===== config.mk =====
export PLATFORM = asap7
export DESIGN_NAME = axis_read_address
export DESIGN_NICKNAME = d
export VERILOG_FILES = /design/src/rtl/axis_read_address.sv
export SDC_FILE = /design/constraint.sdc
export NUM_CORES = 1
export LEC_CHECK = 0
export BUFFER_PORTS_ARGS = -buffer_cell BUFx2_ASAP7_75t_R
export CAP_MARGIN = 20
export CORE_ASPECT_RATIO = 1.1
export CORE_MARGIN = 1
export CORE_UTILIZATION = 50
export CORNER = BC
export CTS_CLUSTER_DIAMETER = 20
export DETAILED_ROUTE_END_ITERATION = 12
export PLACE_DENSITY_LB_ADDON = 0.15
export SYNTH_ARGS = -nofsm -noshare
export SYNTH_HDL_FRONTEND = slang
export SYNTH_SLANG_ARGS = --single-unit

===== constraint.sdc =====
# times in ps, capacitances in fF
create_clock -name clk -period 500 [get_ports clk]
set_input_delay 100 -clock clk [delete_from_list [all_inputs] [get_ports clk]]
set_output_delay 100 -clock clk [all_outputs]
set_load 0.5 [all_outputs]

===== src/rtl/axis_read_address.sv =====
// axis_read_address
//   AXI read-address channel generator for one read stream job. A job
//   (start address, length in stream words) is split into INCR bursts of at
//   most BURST_NB beats that never cross a 4KB boundary. The bursts are then
//   issued one at a time on the AR channel.
// Ports:
//   clk, rst            clock, synchronous active-high reset
//   cfg_address/length  job start byte address and length in stream words
//   cfg_valid/ready     job handshake (ready only while idle)
//   axi_ar*             AXI read-address channel (INCR, full-width beats)
//   busy                high while a job is in progress
module axis_read_address #(
    parameter int unsigned CFG_AWIDTH     = 32,
    parameter int unsigned CFG_DWIDTH     = 32,
    parameter int unsigned WIDTH_RATIO    = 2,
    parameter int unsigned BURST_NB       = 16,
    parameter int unsigned AXI_ADDR_WIDTH = 32,
    parameter int unsigned AXI_DATA_WIDTH = 64
) (
    input  logic                      clk,
    input  logic                      rst,
    input  logic [CFG_AWIDTH-1:0]     cfg_address,
    input  logic [CFG_DWIDTH-1:0]     cfg_length,
    input  logic                      cfg_valid,
    output logic                      cfg_ready,
    output logic [AXI_ADDR_WIDTH-1:0] axi_araddr,
    output logic [3:0]                axi_arlen,
    output logic [2:0]                axi_arsize,
    output logic [1:0]                axi_arburst,
    output logic                      axi_arvalid,
    input  logic                      axi_arready,
    output logic                      busy
);

    localparam int unsigned BYTES      = AXI_DATA_WIDTH / 8;
    localparam int unsigned SIZE_LOG2  = $clog2(BYTES);
    localparam int unsigned RATIO_LOG2 = $clog2(WIDTH_RATIO);
    localparam int unsigned BW         = CFG_DWIDTH + 1;
    localparam int unsigned LW         = 5;
    localparam logic [AXI_ADDR_WIDTH-1:0] ALIGN_MASK = ~AXI_ADDR_WIDTH'(BYTES - 1);

    typedef enum logic [3:0] {
        IDLE  = 4'b0001,
        SETUP = 4'b0010,
        ISSUE = 4'b0100,
        DONE  = 4'b1000
    } state_t;

    state_t                    state;
    logic [AXI_ADDR_WIDTH-1:0] addr;
    logic [BW-1:0]             beats;
    logic [LW-1:0]             burst;

    logic [BW-1:0]             beats_in_c;
    logic [AXI_ADDR_WIDTH-1:0] addr_in_c;
    logic [12:0]               bnd_c;
    logic [BW-1:0]             burst_lim_c;

    assign axi_arsize  = 3'(SIZE_LOG2);
    assign axi_arburst = 2'b01;

    // Job decode and next-burst size: min(remaining beats, BURST_NB, beats to 4KB edge)
    always_comb begin
        beats_in_c  = (BW'(cfg_length) + BW'(WIDTH_RATIO - 1)) >> RATIO_LOG2;
        addr_in_c   = AXI_ADDR_WIDTH'(cfg_address) & ALIGN_MASK;
        bnd_c       = (13'd4096 - {1'b0, addr[11:0]}) >> SIZE_LOG2;
        burst_lim_c = beats;
        if (burst_lim_c > BW'(BURST_NB)) begin
            burst_lim_c = BW'(BURST_NB);
        end
        if (burst_lim_c > BW'(bnd_c)) begin
            burst_lim_c = BW'(bnd_c);
        end
    end

    // Control FSM with registered outputs
    always_ff @(posedge clk) begin
        if (rst) begin
            state       <= IDLE;
            addr        <= '0;
            beats       <= '0;
            burst       <= '0;
            axi_araddr  <= '0;
            axi_arlen   <= '0;
            axi_arvalid <= 1'b0;
            busy        <= 1'b0;
            cfg_ready   <= 1'b1;
        end else begin
            case (state)
                IDLE: begin
                    if (cfg_valid) begin
                        addr      <= addr_in_c;
                        beats     <= beats_in_c;
                        cfg_ready <= 1'b0;
                        busy      <= 1'b1;
                        state     <= SETUP;
                    end
                end
                SETUP: begin
                    if (beats == '0) begin
                        state <= DONE;
                    end else begin
                        burst       <= LW'(burst_lim_c);
                        axi_araddr  <= addr;
                        axi_arlen   <= 4'(burst_lim_c - BW'(1));
                        axi_arvalid <= 1'b1;
                        state       <= ISSUE;
                    end
                end
                ISSUE: begin
                    // arvalid is always high here, so arready alone completes the handshake
                    if (axi_arready) begin
                        axi_arvalid <= 1'b0;
                        addr        <= addr + (AXI_ADDR_WIDTH'(burst) << SIZE_LOG2);
                        beats       <= beats - BW'(burst);
                        state       <= (beats == BW'(burst)) ? DONE : SETUP;
                    end
                end
                DONE: begin
                    busy      <= 1'b0;
                    cfg_ready <= 1'b1;
                    state     <= IDLE;
                end
                default: begin
                    axi_arvalid <= 1'b0;
                    busy        <= 1'b0;
                    cfg_ready   <= 1'b1;
                    state       <= IDLE;
                end
            endcase
        end
    end

endmodule


==> summary.md, run 1 <==
| Metric | Value |
|---|---|
| Outcome | completed |
| M3 wire len | 1.19 mm |
| Fin nets | 1,033 |
| # Post-CTS Setup Buffers | 0 |
| Area Growth Syn to Fin | 8.33% |
| Clk network pwr share | 17.2% |
| P_leak | 73.2 nW |
| Final WL | 2.34 mm |
| Slew HR | 36.2% |
| Antenna-violating nets left | 0 |
| Commonest non-fill, non-tap cell in the layout | DFFHQNx1 |
| FF+latch area | 31.2 sq um |
| M2 WL | 927 um |
| Avg Cell Area, Syn | 0.121 sq um |
| Internal power | 0.719 mW |
| Later-pin clock latency in the skew report | 54 ps |
| Ys flop type | DFFHQNx1 |
| Num rows | 57 |
| Clock sink count | 107 |
| Antenna diode count | 0 |
| Most frequent cells in the layout | DFFHQNx1 (107), BUFx2 (100), INVx1 (99) |
| Mapped cell area | 109 sq um |
| Die ar. | 282 sq um |
| Vias per std cell | 7.86 |
| DR vias | 8,476 |
| CP startpoint kind | flop |
| H-tree depth | 3 |
| DRT Pass-1 Iters | 4 |
| RSZ-0062 raised after global routing | no |
| Async SR Flop Fraction | 0% |
| Port Buf Inserts | 100 |
| Slew @ Worst Pin | 204 ps |
| Total GRT Usage | 9.99% |
| IO Count | 112 |
| Gate power share | 42.4% |
| Global-route wire length before repair | 3.71 mm |
| Delay-heaviest family, CP | simple AND/OR/NAND/NOR gates |
| Post-synthesis adder-cell area fraction | 1.53% |
| CTS clk-pin slew, worst paths | 28 ps |
| Cell Chain, Critical Path | INVx1 > FAx1 > INVx1 > FAx1 > INVx1 > FAx1 > INVx1 > FAx1 > OR5x1 > OR4x2 > OR4x1 > OR5x1 > OR3x1 > AO21x1 > AO22x2 > AND2x4 |
| Synth Register Bits | 107 |
| Post-DR wirelength/cell | 2.17 um |
| Fraction of layout cells with a size suffix above 1 | 33.1% |
| Maximum vdd ir drop | 2750 uV |
| CTS Root Cell | BUFx4 |
| Vias in the first global route | 7,678 |
| Switching fraction of total power | 39.9% |
| Max-slew violations | 0 |
| HPWL Detailed | 1.69 mm |
| DRC Markers | 0 |
| RD Place Congestion | 0.552 |
| Hold buffer count at CTS | 0 |
| Synth Warn # | 1 |
| Crit path required time | 555 ps |
| Power Density | 10,100 nW/um^2 |
| Sequential-to-total area share from yosys stat | 28.5% |
| Layout Skew | 5.47 ps |
| Worst path slowest cell | DFFHQNx1 |
| Final TNS setup | 0 ps |
| Chip height | 17.5 um |
| Initial Utilization | 50.6% |
| Flop pwr share | 40.4% |
| Crit-path max cell delay | 54 ps |
| Worst path buffer plus inverter count | 4 |
| Area fraction in and, or, nand and nor cells after synthesis | 26.3% |
| Critical Path Sink Type | flop |
| Multi-input logic area | 68.3 sq um |
| Post-synthesis xor/xnor area fraction | 6.77% |
| Final Total Pwr | 1.20 mW |
| Gates resized, CTS repair | 0 |
| CTS tree | done |
| WHS | 46.0 ps |
| Gr ovfl total | 0 |
| Endpoint arrival time on the critical path | 506 ps |
| Critical path class | flop to flop |
| Fillers | 1,201 |
| Post-Layout Cell Count | 1,079 |
| Synth Instances | 905 |
| Die X | 16.1 um |
| DRT iter0 DRCs | 238 |
| Tmin final | 451 ps |
| CP max FO | 7 |
| Distinct cells, synth | 44 |
| Core area | 216 sq um |
| Max cap viols | 0 |
| CTS max path bufs | 2 |
| Main combinational cell family by area after synthesis | compound AO/OA/AOI/OAI gates |
| M4 wire len | 163 um |
| Fin crit share | 90.2% |
| Total CTS buffers | 9 |
| Fmax | 2.22 GHz |
| Worst hold-check path type | flop to flop |
| # setup viols final | 0 |
| Switching pwr | 0.478 mW |
| Compound-Gate Fraction of Synth Area | 27.8% |
| Pin count of the biggest net entering global routing | 67 |
| Placed cell count | 1,063 |
| Fin. Hold Viols | 0 |
==> through the flow <==
| stage | instance area, sq um | setup WS, ps | utilization (%) |
|---|---|---|---|
| after global placement | 116 | 47.6 | 53.6 |
| after CTS | 118 | 48.9 | 54.8 |
| final | 118 | 49.2 | 54.8 |
| after detailed placement | 116 | 48.2 | 53.6 |
| after global routing | 118 | 32.7 | 54.8 |
| after floorplan | 110 | 73.3 | - |
==> synth_stat cells, types with 2 or more instances <==
cell type / number / area (sq um)
AOI211x1: 11 / 1.92
OAI21x1: 18 / 2.10
OA211x2: 53 / 6.18
AND2x2: 48 / 4.20
AO32x1: 22 / 2.57
NAND2x1: 72 / 6.30
AND4x1: 42 / 4.29
NOR2x1: 25 / 2.19
AOI221x1: 3 / 0.612
BUFx2: 67 / 4.88
DFFHQNx1: 107 / 31.2
AOI21x1: 22 / 2.57
AOI22x1: 8 / 1.17
BUFx3: 5 / 0.437
AO21x1: 72 / 6.30
INVx1: 99 / 4.33
OA21x2: 24 / 2.45
OR2x2: 6 / 0.525
OR5x1: 3 / 0.350
FAx1: 5 / 1.02
XOR2x1: 2 / 0.350
OR3x1: 22 / 1.92
AND3x1: 50 / 4.37
OAI22x1: 4 / 0.583
MAJx2: 5 / 0.656
AND5x1: 19 / 2.22
AND5x2: 3 / 0.875
AO22x1: 17 / 2.23
AO221x1: 5 / 0.729
OR4x1: 10 / 1.02
XNOR2x2: 33 / 5.29
XOR2x2: 11 / 1.76
==> final cells by class <==
class	count	area share, %
Multi-Input combinational cell	624	57.6
Sequential cell	107	26.3
Timing Repair Buffer	111	6.97
Inverter	99	3.66
Tap cell	114	2.81
Clock inverter	7	1.53
Clock buffer	9	0.775
Tie cell	8	0.295
==> cells by family after synthesis <==
family / count (synthesis)
compound gates: 264
xor+xnor: 46
fa+ha+maj: 10
buf+inv: 172
flops: 107
other cells: 2
simple gates: 304
==> state kept, by name, summed over array words and instances, names as in the netlist, 4 cells and up <==
name and count:
beats 33, addr 29, axi_araddr 29, burst 5, axi_arlen 4, state 4
==> worst paths after layout <==
check                              start       end  slack (ps)  depth (start not counted)
worst max-delay path             addr[4]  addr[30]          49                         16
worst min-delay path            burst[1]  burst[1]          46                          1
worst max register to register   addr[4]  addr[30]          49                         16
worst min register to register  burst[1]  burst[1]          46                          1
==> routing by layer <==
metal	track usage (%)	vias to the layer above	share of wire, %
M7	0	-	0
M6	0	2	0
M1	-	3317	-
M3	20.9	424	51
M2	23.4	4657	40
M4	2.12	74	7.0
M5	2.07	2	2.7
==> power by group through the flow <==
| stage | Sequential [mW] | Clock (mW) | Combinational [mW] |
|---|---|---|---|
| 2_1_floorplan | 0.476 | 0 | 0.460 |
| 3_3_place_gp | 0.496 | 0 | 0.504 |
| 3_5_place_dp | 0.496 | 0 | 0.504 |
| 4_1_cts | 0.483 | 0.208 | 0.506 |
| 5_1_grt | 0.488 | 0.216 | 0.531 |
| 6_report | 0.483 | 0.206 | 0.508 |
==> worst reg2reg max path, stage delays in order, from the launching register on <==
cell and delay [ps]:
DFFHQNx1 54, INVx1 29, FAx1 17, INVx1 13
FAx1 15, INVx1 13, FAx1 14, INVx1 13
FAx1 26, OR5x1 48, OR4x2 44, OR4x1 42
OR5x1 46, OR3x1 30, AO21x1 17, AO22x2 19
AND2x4 13
Note: power is estimated with default switching activity, not from simulation.
==> inputs of run 2 (changes only) <==
Settings changed: MAX_ROUTING_LAYER from default to M5, SLEW_MARGIN from default to 30.
==> summary.md, run 2 (synthesized netlist as in run 1, its figures left out) <==
| Metric | Value |
|---|---|
| Gates resized, CTS repair | 0 (unchanged) |
| Biggest register | beats (unchanged) |
| Critical path class | flop to flop (unchanged) |
| Post-DR wirelength/cell | 2.18 um (was 2.17 um) |
| RD Place Congestion | 0.603 (was 0.552) |
| CTS clk-pin slew, worst paths | 26 ps (was 28 ps) |
| Antenna-violating nets left | 0 (unchanged) |
| Slew @ Worst Pin | 206 ps (was 204 ps) |
| DRC Markers | 0 (unchanged) |
| # setup viols final | 0 (unchanged) |
| Worst path slowest cell | DFFHQNx1 (unchanged) |
| Fin crit share | 91.1% (was 90.2%) |
| M4 wire len | 149 um (was 163 um) |
| Max reg flops | 33 (unchanged) |
| Fin nets | 1,033 (unchanged) |
| Chip height | 17.5 um (unchanged) |
| RSZ-0062 raised after global routing | no (unchanged) |
| Maximum vdd ir drop | 2470 uV (was 2750 uV) |
| Total CTS buffers | 9 (unchanged) |
| DR vias | 8,347 (was 8,476) |
| Clock sink count | 107 (unchanged) |
| Largest regs | beats (33), addr (29), axi_araddr (29) (unchanged) |
| Die X | 16.1 um (unchanged) |
| Commonest non-fill, non-tap cell in the layout | DFFHQNx1 (unchanged) |
| Reg2reg path depth | 16 (unchanged) |
| Most frequent cells in the layout | DFFHQNx1 (107), BUFx2 (100), INVx1 (99) (unchanged) |
| DRT Pass-1 Iters | 4 (unchanged) |
| CP startpoint kind | flop (unchanged) |
| CP max FO | 7 (unchanged) |
| Core area | 216 sq um (unchanged) |
| Hold buffer count at CTS | 0 (unchanged) |
| Critical Path Sink Type | flop (unchanged) |
| Slew HR | 35.7% (was 36.2%) |
| Port Buf Inserts | 100 (unchanged) |
| Hold path cells | 1 (unchanged) |
| Tmin final | 456 ps (was 451 ps) |
| Vias in the first global route | 7,624 (was 7,678) |
| CTS tree | done (unchanged) |
| P_leak | 72.9 nW (was 73.2 nW) |
| Gr ovfl total | 0 (unchanged) |
| Fmax | 2.19 GHz (was 2.22 GHz) |
| M3 wire len | 1.19 mm (about the same) |
| IO Count | 112 (unchanged) |
| Initial Utilization | 50.6% (unchanged) |
| Pin count of the biggest net entering global routing | 66 (was 67) |
| CTS max path bufs | 2 (unchanged) |
| FF-to-FF Start | addr[4] (unchanged) |
| Final WL | 2.35 mm (was 2.34 mm) |
| Vias per std cell | 7.74 (was 7.86) |
| Core Util, Final | 54.6% (was 54.8%) |
| H-tree depth | 3 (unchanged) |
| Die ar. | 282 sq um (unchanged) |
| Outcome | completed (unchanged) |
| Final TNS setup | 0 ps (unchanged) |
| Endpoint arrival time on the critical path | 509 ps (was 506 ps) |
| Crit-path max cell delay | 55 ps (was 54 ps) |
| Top Metal Used | M5 |
| DRT iter0 DRCs | 209 (was 238) |
| Fraction of layout cells with a size suffix above 1 | 33.1% (unchanged) |
| Cell Chain, Critical Path | INVx1 > FAx1 > INVx1 > FAx1 > INVx1 > FAx1 > INVx1 > FAx1 > OR5x1 > OR4x2 > OR4x1 > OR5x1 > OR3x1 > AO21x1 > AO22x2 > AND2x4 (unchanged) |
| Hold endpoint | burst[1] (unchanged) |
| Fin. Hold Viols | 0 (unchanged) |
| Worst r2r dst | addr[30] (unchanged) |
| Area Growth Syn to Fin | 7.99% (was 8.33%) |
| Global-route wire length before repair | 3.74 mm (was 3.71 mm) |
| Later-pin clock latency in the skew report | 52 ps (was 54 ps) |
| R2r setup slk | 44 ps (was 49 ps) |
| CTS Root Cell | BUFx4 (unchanged) |
| Min-delay src | burst[1] (unchanged) |
| HPWL Detailed | 1.68 mm (was 1.69 mm) |
| M2 WL | 957 um (was 927 um) |
| # Post-CTS Setup Buffers | 0 (unchanged) |
| Num rows | 57 (unchanged) |
| Antenna diode count | 0 (unchanged) |
| Max-slew violations | 0 (unchanged) |
| Max cap viols | 0 (unchanged) |
| Layout Skew | 4.42 ps (was 5.47 ps) |
| Total GRT Usage | 13.1% (was 9.99%) |
| Worst hold-check path type | flop to flop (unchanged) |
| Crit path required time | 553 ps (was 555 ps) |
| Power Density | 10,000 nW/um^2 (was 10,100 nW/um^2) |
## run 2: how the worst max path moves through the flow
stage	cells after the start	slack, ps	startpoint	endpoint
global route	16	30	addr[4]	addr[30]
CTS	16	46	addr[4]	addr[30]
global placement	16	47	addr[4]	addr[30]
detailed placement	16	45	addr[4]	addr[30]
floorplan	17	73	addr[3]	addr[30]
finish	16	44	addr[4]	addr[30]
## run 2: report_power, final
| part | internal (mW) | switching [mW] |
|---|---|---|
| Sequential | 0.412 | 0.0708 |
| Clock | 0.0604 | 0.129 |
| Combinational | 0.244 | 0.265 |
| Total | 0.717 | 0.464 |
## run 2: final cells by class
class / instances / area (sq um)
multi-input combinational: 624 / 68.3
clock buffer: 10 / 1.04
tap: 114 / 3.32
timing repair buffer: 111 / 8.25
sequential: 107 / 31.2
fill: 1261 / 98.0
tie: 8 / 0.350
inverter: 99 / 4.33
clock inverter: 6 / 1.31
## run 2: critical path, delay by kind of cell (launching register included)
kind                     cells  cell delay (ps)
AO/OA/AOI/OAI                2               36
adder cells (fa/ha/maj)      4               73
buffers and inverters        4               69
flip-flops                   1               55
AND/OR/NAND/NOR              6              221
## run 2: layer usage
layer | track usage, % | vias to the layer above
M1 | - | 3316
M2 | 24.1 | 4531
M3 | 20.9 | 424
M4 | 1.77 | 76
M5 | 2.01 | 0
M6 | - | 0
M7 | - | -
## run 2: metrics by stage
step	instance area [sq um]	std cells	setup WS (ps)	power [mW]	hold slack, ps
finish	118	1079	44.3	1.18	45.5
global route	118	1079	30.2	1.22	47.1
detailed placement	116	1063	45.3	1.00	45.0
floorplan	110	911	73.3	0.936	43.0
global placement	116	1063	47.0	0.999	44.1
CTS	118	1079	46.4	1.18	45.8
